==> src/rtl/shake_sponge_ctrl.sv <==
// SHAKE sponge sequencer: clear -> absorb rate words -> 24 rounds -> squeeze, with all word/round counting.
// Define SHAKE_CTRL_UNROLL2_EN for a two-rounds-per-cycle datapath (12-cycle permutation).
module shake_sponge_ctrl #(
  parameter int OUT_W = 16
) (
  input  logic             clk,
  input  logic             rst,
  input  logic             start,
  input  logic             mode,
  input  logic [OUT_W-1:0] out_words,
  input  logic             in_valid,
  input  logic             in_last,
  output logic             in_ready,
  output logic             out_valid,
  input  logic             out_ready,
  output logic             out_last,
  output logic             state_clear,
  output logic             absorb_en,
  output logic [4:0]       lane_idx,
  output logic             round_en,
  output logic [4:0]       round_idx,
  output logic             busy,
  output logic             done,
  output logic             error
);

  typedef enum logic [2:0] {
    S_IDLE,
    S_CLEAR,
    S_ABSORB,
    S_PERMUTE,
    S_SQUEEZE,
    S_DONE
  } state_t;

`ifdef SHAKE_CTRL_UNROLL2_EN
  localparam logic [4:0] ROUND_STEP = 5'd2;
  localparam logic [4:0] ROUND_LAST = 5'd22;
`else
  localparam logic [4:0] ROUND_STEP = 5'd1;
  localparam logic [4:0] ROUND_LAST = 5'd23;
`endif

  state_t           state;
  logic [4:0]       rate;
  logic [4:0]       word_cnt;
  logic [4:0]       round_cnt;
  logic [OUT_W-1:0] remaining;
  logic             last_seen;
  logic             squeezing;
  logic             error_q;

  logic rate_end;
  logic in_xfer;
  logic out_xfer;
  logic final_word;

  assign rate_end   = (word_cnt == rate - 5'd1);
  assign in_xfer    = (state == S_ABSORB) && in_valid;
  assign out_xfer   = (state == S_SQUEEZE) && out_ready;
  assign final_word = (remaining == OUT_W'(1));

  always_ff @(posedge clk or posedge rst) begin
    if (rst) begin
      state     <= S_IDLE;
      rate      <= 5'd0;
      word_cnt  <= 5'd0;
      round_cnt <= 5'd0;
      remaining <= '0;
      last_seen <= 1'b0;
      squeezing <= 1'b0;
      error_q   <= 1'b0;
    end else begin
      case (state)
        S_IDLE: begin
          if (start) begin
            rate      <= mode ? 5'd17 : 5'd21;
            remaining <= (out_words == '0) ? OUT_W'(1) : out_words;
            error_q   <= 1'b0;
            state     <= S_CLEAR;
          end
        end
        S_CLEAR: begin
          word_cnt  <= 5'd0;
          round_cnt <= 5'd0;
          last_seen <= 1'b0;
          squeezing <= 1'b0;
          state     <= S_ABSORB;
        end
        S_ABSORB: begin
          if (in_xfer) begin
            if (rate_end) begin
              word_cnt  <= 5'd0;
              last_seen <= in_last;
              state     <= S_PERMUTE;
            end else begin
              word_cnt <= word_cnt + 5'd1;
              // A last word short of a full block is a framing error; the word still lands.
              if (in_last) begin
                error_q <= 1'b1;
                state   <= S_IDLE;
              end
            end
          end
        end
        S_PERMUTE: begin
          if (round_cnt == ROUND_LAST) begin
            round_cnt <= 5'd0;
            if (squeezing || last_seen) begin
              squeezing <= 1'b1;
              state     <= S_SQUEEZE;
            end else begin
              state <= S_ABSORB;
            end
          end else begin
            round_cnt <= round_cnt + ROUND_STEP;
          end
        end
        S_SQUEEZE: begin
          if (out_xfer) begin
            remaining <= remaining - OUT_W'(1);
            if (final_word) begin
              state <= S_DONE;
            end else if (rate_end) begin
              word_cnt <= 5'd0;
              state    <= S_PERMUTE;
            end else begin
              word_cnt <= word_cnt + 5'd1;
            end
          end
        end
        S_DONE:  state <= S_IDLE;
        default: state <= S_IDLE;
      endcase
    end
  end

  // Only absorb_en sees an input; everything else decodes registered state.
  assign in_ready    = (state == S_ABSORB);
  assign absorb_en   = in_xfer;
  assign out_valid   = (state == S_SQUEEZE);
  assign out_last    = (state == S_SQUEEZE) && final_word;
  assign state_clear = (state == S_CLEAR);
  assign round_en    = (state == S_PERMUTE);
  assign round_idx   = (state == S_PERMUTE) ? round_cnt : 5'd0;
  assign lane_idx    = ((state == S_ABSORB) || (state == S_SQUEEZE)) ? word_cnt : 5'd0;
  assign busy        = (state != S_IDLE);
  assign done        = (state == S_DONE);
  assign error       = error_q;

endmodule

==> config.mk <==
export PLATFORM = asap7
export DESIGN_NAME = shake_sponge_ctrl
export DESIGN_NICKNAME = d
export VERILOG_FILES = /design/src/rtl/shake_sponge_ctrl.sv
export SDC_FILE = /design/constraint.sdc
export NUM_CORES = 1
export LEC_CHECK = 0
export BUFFER_PORTS_ARGS = -buffer_cell BUFx2_ASAP7_75t_R
export CAP_MARGIN = 15
export CORE_UTILIZATION = 41
export CORNER = WC
export DETAILED_ROUTE_END_ITERATION = 10
export GPL_TIMING_DRIVEN = 0
export PLACE_DENSITY_LB_ADDON = 0.25
export SETUP_SLACK_MARGIN = 20.0
export SYNTH_ARGS = -nofsm -noshare
export SYNTH_HDL_FRONTEND = slang
export SYNTH_SLANG_ARGS = --single-unit
export TNS_END_PERCENT = 5
==> constraint.sdc <==
# times in ps, capacitances in fF
create_clock -name clk -period 460 [get_ports clk]
set_input_delay 92 -clock clk [delete_from_list [all_inputs] [get_ports clk]]
set_output_delay 92 -clock clk [all_outputs]
set_load 0.5 [all_outputs]
Word-level counts from Yosys, hierarchy flattened
Index checks and enable logic that the tools add are counted.
{ "totals": {"ramBits": 0, "memories": 0, "elab_cells": 86, "inputBits": 23, "romBits": 0, "regBits": 37, "latch_bits": 0, "output_inout_bits": 19} }
{ "classes": {"n_lt_le_gt_ge": 0, "reduce_logical": 20, "bitwise": 0, "div": 0, "shifts": 0, "mux": 35, "add_sub_neg": 4, "n_eq_ne": 19, "n_mul": 0} }
{ "ops": {"columns": ["cell", "count"], "rows": [
  ["$mux 16", 3],
  ["$mux 5", 7],
  ["$pmux 16 s2", 1],
  ["$mux 3", 10],
  ["$eq 16x1->1 const B", 1],
  ["$logic_not 16->1", 1],
  ["$sub 16x1->16 const B", 1],
  ["$pmux 3 s5", 1],
  ["$pmux 5 s3", 1],
  ["$add 5x1->5 const B", 2],
  ["$ne 2x1->1 const B", 5],
  ["$pmux 5 s2", 1],
  ["$reduce_and 3->1", 3],
  ["$mux 1", 8],
  ["$ne 2x2->1 const B", 4],
  ["$reduce_bool 2->1", 4],
  ["$eq 3x2->1 const B", 2],
  ["$eq 3x3->1 const B", 2],
  ["$pmux 1 s2", 3],
  ["$reduce_and 6->1", 1],
  ["$reduce_bool 3->1", 2],
  ["$eq 5x5->1", 1],
  ["$eq 5x5->1 const B", 1],
  ["$reduce_and 5->1", 1],
  ["other kinds (9)", 12]
]} }

Depth between registers and ports, before layout
Gate-level depths: netlist (run 1).
{ "depth": {"ltp_word": 6, "ltp_mapped": 9, "ltp_nobuf": 7} }

Worst setup path before layout (run 1)
Ideal clock, no wire load.
{ "synth_timing": {"kind": "flip-flop to flip-flop", "start": "register remaining[0]", "end": "register remaining[10]", "arrival_time_ps": 390.1, "required_time_ps": 421.3, "setup_time_ps": 38.7, "path_buffers": 0, "period_less_slack_ps": 428.8, "path_stages_with_launch": 7, "setup_slack_ps": 31.2, "path_cell_list": "DFFASRHQNx1 AND4x1 AND2x2 AND4x1 XOR2x2 OA211x2 AOI21x1"} }
{ "synth_via": {"elab_chain_len": 3} }
{ "synth_rtl": {"columns": ["item", "line", "text"], "rows": [
  ["start, declared", "48", "logic [OUT_W-1:0] remaining;"],
  ["start signal, assigned", "78", "remaining <= (out_words == '0) ? OUT_W'(1) : out_words;"],
  ["start signal, assigned", "121", "remaining <= remaining - OUT_W'(1);"],
  ["$sub 16x1->16", "121", null],
  ["$mux 16", "120", "if (out_xfer) begin"],
  ["$pmux 16 s2", "74", "case (state)"]
]} }
No other way between the ends. The select of a mux whose other input is x is not followed.
A chain may end at the register's enable or synchronous reset.

Final worst setup path (run 1)
{ "layout_timing": {"start": "register state[0]", "end": "output port round_idx[0]"} }
{ "layout_via": {"elab_chain_len": 2} }
{ "layout_rtl": {"columns": ["item", "line", "text"], "rows": [
  ["start, declared", "44", "state_t state;"],
  ["start signal, assigned", "65", "state <= S_IDLE;"],
  ["start signal, assigned", "80", "state <= S_CLEAR;"],
  ["start signal, assigned", "88", "state <= S_ABSORB;"],
  ["$eq 3x2->1", "145", "assign round_idx = (state == S_PERMUTE) ? round_cnt : 5'd0;"],
  ["$mux 5", "145", null],
  ["end, declared", "21", "output logic [4:0] round_idx,"]
]} }
No other way between the ends.

==> impl_metrics.yaml, run 1 <==
outcome:
  outcome: "finished, violations left"
  violations: "setup timing"
timing:
  setup_viol: 14
  rsz0062_at_grt: "yes"
  setup_ws_ps: -17.0
  post-route-min-period_ps: 477
  slew_headroom_pct: 57.4
  timing.fmax_mhz: 2100
  period_share_pct: 104
  tightest_slew_ps: 136
  final_max_slew_viol_count: 0
  final_hold_viol_count: 0
  finalSetupTns_ps: -176
  skew_ps: 8.06
power_and_ir_drop:
  leakagePower_uw: 0.538
  seqPwrFrac_pct: 29.4
  pwr-share-comb_pct: 63.2
  switching_share_pct: 42.0
  p_int_uw: 264
  power.total_uw: 456
  power_switching_uw: 191
  vdd_ir_drop_max_v: 0.00256
  power.clock.fraction_pct: 7.4
  p_per_area_nw_per_um2: 9910
logic_synthesis:
  synth_area_um2: 35.5
  synth_flop_cell: "DFFASRHQNx1"
  postSynthCellCount: 268
  async_flop_share_pct: 100
  synthDistinctLibCells: 38
  ys_seq_elements: 34
  syn_avg_cell_area_um2: 0.133
  synth_warnings: 1
  ys_seq_area_share_pct: 36.3
cells_and_area:
  finalInstanceArea_um2: 46.0
  seqCellArea_um2: 12.9
  fin_util_pct: 54.3
  area_growth_pct: 29.5
  multiInputGateArea_um2: 20.8
  num-fill-cells: 496
  instances_no_fill: 439
  final_cell_mix: "BUFx2 (54), DFFASRHQNx1 (34), TIEHIx1 (34), AO21x1 (27)"
  nNetsFinal: 394
  drive_gt1_share_pct: 41.8
  final_common_cell: "BUFx2"
  antenna_cells: 0
worst_setup_path:
  endpoint_kind: "primary output"
  cp_max_fo: 4
  start_kind: "flip-flop"
  cp.arrival_ps: 385
  path_class: "flip-flop to primary output"
  cp.required_ps: 368
route:
  firstDrtPassIters: 4
  vias: 2934
  vias_per_cell: 6.68
  drt_iter0_markers: 41
  routedWlPerCell_um: 1.74
  drt-total-wl_um: 764
  postRouteAntennaNets: 0
  drc: 0
clocking:
  cts_hold_buffers: 0
  path_clk_slew_ps: 49
  cts_sinks: 34
  clock_path_buffers: 2
  h-tree-depth: 2
  cts_inserted_buffers: 5
  root_buffer: "BUFx2"
  cts_tree: "built"
  worstSkewPairLatency_ps: 76
placed_design:
  place_area_um2: 42.2
  portBuffers: 41
  hpwl_um: 566
  gp_congestion: 0.554
  dp.cells: 411
die:
  die_width_um: 11.3
  ios: 42
  core_um2: 84.8
  die_h_um: 11.3
  row_count: 34
  initial_core_util_pct: 41.9
  dieArea_um2: 128
job:
  cap_violations: 0
global_route:
  overflow: 0
  track_usage_pct: 7.53
  grt_pass1_wl_mm: 1.24
  grt_pass1_vias: 2664
  grt_start_max_net_pins: 19
min_path:
  hold_class: "input port to async pin"
-- sequential cells by signal (all words and copies together) (netlist names) --
signal / cells
remaining: 16
round_cnt: 5
word_cnt: 5
state: 3
rate: 2
error: 1
last_seen: 1
squeezing: 1
-- through the flow --
step	hold slack [ps]	setup WS [ps]
CTS	35.3	-19.0
detailed placement	84.6	2.22
floorplan	79.9	31.2
global route	33.4	-31.3
global placement	85.3	2.79
finish	36.4	-17.0
-- final cells by class --
type / count / share of cell area (%)
Clock buffer: 7 / 1.11
Buffer: 17 / 3.65
Tap cell: 68 / 4.31
Timing Repair Buffer: 63 / 11.9
Tie cell: 34 / 3.23
Inverter: 22 / 2.44
Multi-Input combinational cell: 194 / 45.3
Sequential cell: 34 / 28.0
-- worst max-delay path, stage by stage (launching register included) --
cell	delay [ps]
DFFASRHQNx1	113
BUFx3	44
OR3x1	50
BUFx6f	33
BUFx6f	28
NOR2x1	14
BUFx3	26
-- metal layers --
metal  global-route usage (%)  routed length, um  vias to the layer above
M6                          0                  0                        0
M3                       14.5                368                      172
M2                       17.8                296                     1590
M1                          -                  -                     1134
M4                       2.31                 67                       38
M7                          0                  0                        -
M5                       2.37                 31                        0
-- cell usage after synthesis, types with 2 or more instances --
| cell type | count | area (um^2) |
|---|---|---|
| AOI22x1 | 3 | 0.437 |
| DFFASRHQNx1 | 34 | 12.9 |
| AO21x1 | 27 | 2.36 |
| AO32x1 | 5 | 0.583 |
| NOR2x1 | 8 | 0.700 |
| NAND2x1 | 15 | 1.31 |
| AND3x1 | 18 | 1.57 |
| AND4x1 | 10 | 1.02 |
| OA21x2 | 20 | 2.04 |
| OR5x1 | 2 | 0.233 |
| OR4x1 | 3 | 0.306 |
| AND2x2 | 20 | 1.75 |
| OAI22x1 | 8 | 1.17 |
| BUFx6f | 2 | 0.292 |
| BUFx3 | 2 | 0.175 |
| AOI21x1 | 13 | 1.52 |
| OA211x2 | 3 | 0.350 |
| OR3x1 | 8 | 0.700 |
| INVx2 | 2 | 0.117 |
| BUFx2 | 13 | 0.948 |
| AND5x1 | 2 | 0.233 |
| AO22x1 | 5 | 0.656 |
| OR2x2 | 4 | 0.350 |
| OAI21x1 | 9 | 1.05 |
| INVx1 | 19 | 0.831 |
-- final timing paths --
path	cells after the start	start	slack [ps]	endpoint
max	6	state[0]	-17	round_idx[0]
min	2	rst	36	state[1]
max reg2reg	10	state[0]	-0.2	word_cnt[3]
min reg2reg	1	remaining[14]	85	remaining[14]
max in group asynchronous	3	rst	311	state[2]
min in group clk	3	out_words[1]	41	remaining[1]
-- cells by family (layout without fill, tap and decap cells) --
kind of cell | Yosys count | count (layout) | synth area share (%)
and+or+nand+nor | 96 | 96 | 25.9
AOI/OAI and AO/OA | 97 | 97 | 30.4
other | 1 | 34 | 0.123
DFF | 34 | 34 | 36.3
xor gates and xnor gates | 1 | 1 | 0.452
buffers and inverters | 39 | 109 | 6.86
-- repair_timing --
action                     CTS  global route
setup buffers               16             5
pin swaps                   10             7
gates resized for setup     33            23
setup endpoints to repair   30            28
-- power groups by stage --
stage	Sequential, uW	Combinational [uW]	Clock (uW)
final	134	288	33.7
after global routing	137	301	36.6
after CTS	134	272	34.6
after detailed placement	140	238	0
after global placement	139	236	0
after floorplan	135	203	0
(Power assumes the default switching activity.)
==> run 2, diff against run 1 <==
Settings changed: BUFFER_PORTS_ARGS -buffer_cell BUFx2_ASAP7_75t_R to -buffer_cell BUFx3_ASAP7_75t_R, CORE_UTILIZATION 41 to 58, SLEW_MARGIN set to 20.
==> impl_metrics.yaml, run 2 (synthesis results as in run 1) <==
timing:
  skew_ps: 9.03
  final_hold_viol_count: 0
  timing.fmax_mhz: 2100
  slew_headroom_pct: 59.0
  tightest_slew_ps: 131
  setup_ws_ps: -17.2
  post-route-min-period_ps: 477
  final_max_slew_viol_count: 0
  rsz0062_at_grt: "yes"
  period_share_pct: 104
  setup_viol: 11
  hold-worst-slack_ps: 21.1
cells_and_area:
  final_common_cell: "BUFx3"
  largest_reg_flops: 16
  drive_gt1_share_pct: 42.2
  finalInstanceArea_um2: 45.8
  antenna_cells: 0
  reg.largest.list: "remaining (16), round_cnt (5), word_cnt (5)"
  area_growth_pct: 28.8
  nNetsFinal: 395
  top_register: "remaining"
  num-fill-cells: 280
  instances_no_fill: 428
  final_cell_mix: "BUFx3 (46), DFFASRHQNx1 (34), TIEHIx1 (34), BUFx2 (32), AO21x1 (27)"
clocking:
  cts_inserted_buffers: 5
  cts_sinks: 34
  root_buffer: "BUFx2"
  clock_path_buffers: 2
  h-tree-depth: 2
  worstSkewPairLatency_ps: 78
  path_clk_slew_ps: 46
  cts_tree: "built"
die:
  ios: 42
  row_count: 28
  dieArea_um2: 96.5
  die_h_um: 9.83
  core_um2: 58.8
  initial_core_util_pct: 60.4
  die_width_um: 9.83
worst_setup_path:
  cp_max_fo: 7
  cp.arrival_ps: 385
  cp.required_ps: 368
  path_class: "flip-flop to primary output"
  worstRegToRegCells: 10
  start_kind: "flip-flop"
  endpoint_kind: "primary output"
placed_design:
  pre_cts_slack_ps: 1.18
  place_area_um2: 42.5
  hpwl_um: 573
  dp.cells: 400
  gp_congestion: 0.575
  portBuffers: 41
route:
  routedWlPerCell_um: 1.82
  drt-total-wl_um: 781
  postRouteAntennaNets: 0
  firstDrtPassIters: 4
  drt_iter0_markers: 56
  drc: 0
  vias: 3037
  vias_per_cell: 7.10
global_route:
  overflow: 0
  use_m2_pct: 22.7
  m4_usage_pct: 2.33
  grt_pass1_wl_mm: 1.24
  track_usage_pct: 9.76
  grt_pass1_vias: 2777
  grt_use_m3_pct: 19.3
  grt_start_max_net_pins: 16
  top_usage_layer: "M2"
power_and_ir_drop:
  leakagePower_uw: 0.535
  vdd_ir_drop_max_v: 0.00305
  p_per_area_nw_per_um2: 9940
outcome:
  outcome: "finished, violations left"
  violations: "setup timing"
min_path:
  hold_class: "input port to async pin"
job:
  cap_violations: 0
-- run 2: changes by cell type in the layout (fill, tap and decap cells not counted), sizes merged --
| cell | previous run | this run |
|---|---|---|
| BUF | 87 | 88 |
-- run 2: where the power goes --
group	switching [uW]	internal (uW)	leakage [uW]
Combinational	141	145	0.451
Sequential	30.8	104	0.0773
Clock	21.5	12.0	0.00660
Total	193	261	0.535
-- run 2: worst max-delay path: stages, from the launching register on --
cell and delay (ps):
DFFASRHQNx1 100, BUFx6f 38, OR3x2 69, INVx1 31, AND2x2 43, BUFx3 27
-- run 2: final timing paths --
| check | from | endpoint | slack (ps) |
|---|---|---|---|
| setup / recovery | state[1] | absorb_en | -17 |
| hold / removal | rst | remaining[15] | 21 |
| setup reg to reg | state[0] | word_cnt[3] | 2 |
| hold reg to reg | remaining[14] | remaining[14] | 85 |
| max in group asynchronous | rst | rate[0] | 351 |
| min in group clk | out_words[7] | remaining[7] | 38 |
-- run 2: what timing repair did --
action / 4_1_cts / 5_1_grt
setup endpoints to repair: 30 / 29
hold endpoints to repair: 0 / 0
pin swaps: 13 / 5
setup buffers: 17 / 4
resized for setup: 21 / 9
hold buffers: 0 / 0
cloned: 0 / 0
-- run 2: routing by layer --
metal | up-vias | routed length, um
M1 | 1136 | -
M2 | 1633 | 269
M3 | 227 | 385
M4 | 41 | 88
M5 | 0 | 37
M6 | 0 | 0
M7 | - | 0
-- run 2: final cells by class --
cell class,instances,area (um^2),area share [%]
tie cells,34,1.49,3.25
clock buffers,7,0.510,1.12
plain buffers,17,1.59,3.47
well taps,56,1.63,3.57
flip-flops and latches,34,12.9,28.2
inverters,22,1.12,2.45
multi-input cells,194,20.8,45.4
repair buffers,64,5.74,12.6
-- run 2: through the flow --
stage                     util [%]  setup TNS, ps  total power [uW]
after CTS                     76.8           -167               440
after detailed placement      72.4              0               381
after global placement        71.8              0               376
after floorplan                  -              0               338
after global routing          77.8           -326               469
final                         77.8           -154               455
==> run 3, diff against run 2 <==
Settings changed: CORE_UTILIZATION 58 to 59, CTS_BUF_LIST set to BUFx4_ASAP7_75t_R BUFx8_ASAP7_75t_R.
==> impl_metrics.yaml, run 3 (synthesis results as in run 1) <==
timing:
  post-route-min-period_ps: 481
  tightest_slew_ps: 135
  skew_ps: 4.29
  slew_headroom_pct: 57.8
  final_max_slew_viol_count: 0
  hold-worst-slack_ps: 13.8
  setup_viol: 9
  timing.fmax_mhz: 2080
  setup_ws_ps: -21.3
  period_share_pct: 105
  rsz0062_at_grt: "yes"
  final_hold_viol_count: 0
  finalSetupTns_ps: -132
cells_and_area:
  largest_reg_flops: 16
  drive_gt1_share_pct: 40.3
  antenna_cells: 0
  final_cell_mix: "BUFx3 (43), DFFASRHQNx1 (34), TIEHIx1 (34), AO21x1 (27), BUFx2 (21)"
  finalInstanceArea_um2: 45.7
  final_common_cell: "BUFx3"
  top_register: "remaining"
  nNetsFinal: 389
  area_growth_pct: 28.7
  reg.largest.list: "remaining (16), round_cnt (5), word_cnt (5)"
worst_setup_path:
  worstRegToRegCells: 9
  cp.required_ps: 368
  regToRegSetupSlack_ps: 11
  cp_max_fo: 5
  cp.arrival_ps: 389
  endpoint_kind: "primary output"
  path_class: "flip-flop to primary output"
  path_common_cell: "BUFx6f"
  cpPeakStageDelay_ps: 120
  rr_startpoint: "state[0]"
  regToRegEndpoint: "word_cnt[3]"
  start_kind: "flip-flop"
  cp_cell_sequence: "BUFx3, OR3x1, BUFx6f, INVx5, AND2x4, BUFx6f"
  crit_slowest_cell: "DFFASRHQNx1"
outcome:
  violations: "setup timing"
  outcome: "finished, violations left"
route:
  drc: 0
  firstDrtPassIters: 4
  routedWlPerCell_um: 1.72
  vias_per_cell: 6.99
  drt_iter0_markers: 66
  drt-total-wl_um: 729
  postRouteAntennaNets: 0
  vias: 2955
placed_design:
  gp_congestion: 0.583
  place_area_um2: 42.6
  portBuffers: 41
  hpwl_um: 535
clocking:
  cts_sinks: 34
  cts_tree: "built"
  h-tree-depth: 2
  path_clk_slew_ps: 32
  cts_inserted_buffers: 5
  clock_path_buffers: 2
  cts_hold_buffers: 0
  root_buffer: "BUFx4"
  worstSkewPairLatency_ps: 79
power_and_ir_drop:
  power.total_uw: 458
  p_per_area_nw_per_um2: 10000
  vdd_ir_drop_max_v: 0.00258
  leakagePower_uw: 0.541
die:
  initial_core_util_pct: 60.8
  row_count: 28
  core_um2: 58.4
  ios: 42
  die_width_um: 9.76
  dieArea_um2: 95.2
  die_h_um: 9.76
job:
  cap_violations: 0
min_path:
  hold_class: "input port to async pin"
global_route:
  grt_pass1_vias: 2701
  grt_start_max_net_pins: 16
  grt_pass1_wl_mm: 1.19
  track_usage_pct: 9.27
  overflow: 0
-- run 3: cell types whose count changed in the layout (fill, tap and decap cells not counted) --
| cell | before | now |
|---|---|---|
| AND2x2 | 18 | 16 |
| AND2x4 | 3 | 5 |
| AND3x1 | 17 | 18 |
| AND3x4 | 1 | 0 |
| AO22x1 | 4 | 5 |
| AO22x2 | 1 | 0 |
| BUFx10 | 1 | 2 |
| BUFx2 | 32 | 21 |
| BUFx3 | 46 | 43 |
| BUFx4 | 0 | 6 |
| BUFx8 | 0 | 1 |
| INVx1 | 15 | 17 |
| INVx2 | 5 | 4 |
-- run 3: area by class of cell --
type	count	area, um^2
fillers	295	12.7
multi-input cells	194	20.8
flip-flops and latches	34	12.9
inverters	22	1.09
plain buffers	17	1.56
clock buffers	7	0.787
repair buffers	58	5.42
tie cells	34	1.49
clock inverters	1	0.0583
well taps	56	1.63
-- run 3: routing by layer --
| layer | routed length (um) | track usage, % |
|---|---|---|
| M2 | 254 | 21.1 |
| M3 | 356 | 17.7 |
| M4 | 83 | 2.83 |
| M5 | 35 | 3.65 |
| M6 | 0 | 0 |
| M7 | 0 | 0 |
-- run 3: what timing repair did --
| action | in CTS | in global routing |
|---|---|---|
| endpoints found under the setup margin | 25 | 26 |
| resized for setup | 12 | 15 |
| setup buffers | 10 | 5 |
| pin swaps | 2 | 12 |
-- run 3: how the worst max path moves through the flow --
| stage | from | to | slack (ps) | cells past startpoint |
|---|---|---|---|---|
| finish | state[0] | round_idx[3] | -21 | 6 |
| global route | state[0] | round_idx[3] | -30 | 6 |
| CTS | state[0] | lane_idx[4] | -20 | 5 |
| detailed placement | remaining[0] | remaining[10] | 1 | 6 |
| global placement | remaining[0] | remaining[10] | 4 | 6 |
| floorplan | remaining[0] | remaining[10] | 31 | 6 |
-- run 3: power by group --
group / switching [uW] / internal [uW] / total, uW
logic: 137 / 139 / 276
clock network: 23.0 / 24.5 / 47.5
registers: 30.2 / 104 / 134
-- run 3: critical path: cells and delay by family, from the launching register on --
| kind | cells | cell delay (ps) |
|---|---|---|
| buf+inv | 4 | 115 |
| simple gates | 2 | 75 |
| flops | 1 | 120 |
-- run 3: per-stage QoR --
step,setup slack (ps),util [%],instances
2_1_floorplan,31.2,-,301
3_5_place_dp,1.09,73.0,400
6_report,-21.3,78.3,423
4_1_cts,-20.0,76.3,418
3_3_place_gp,4.15,72.3,398
5_1_grt,-29.9,78.3,423
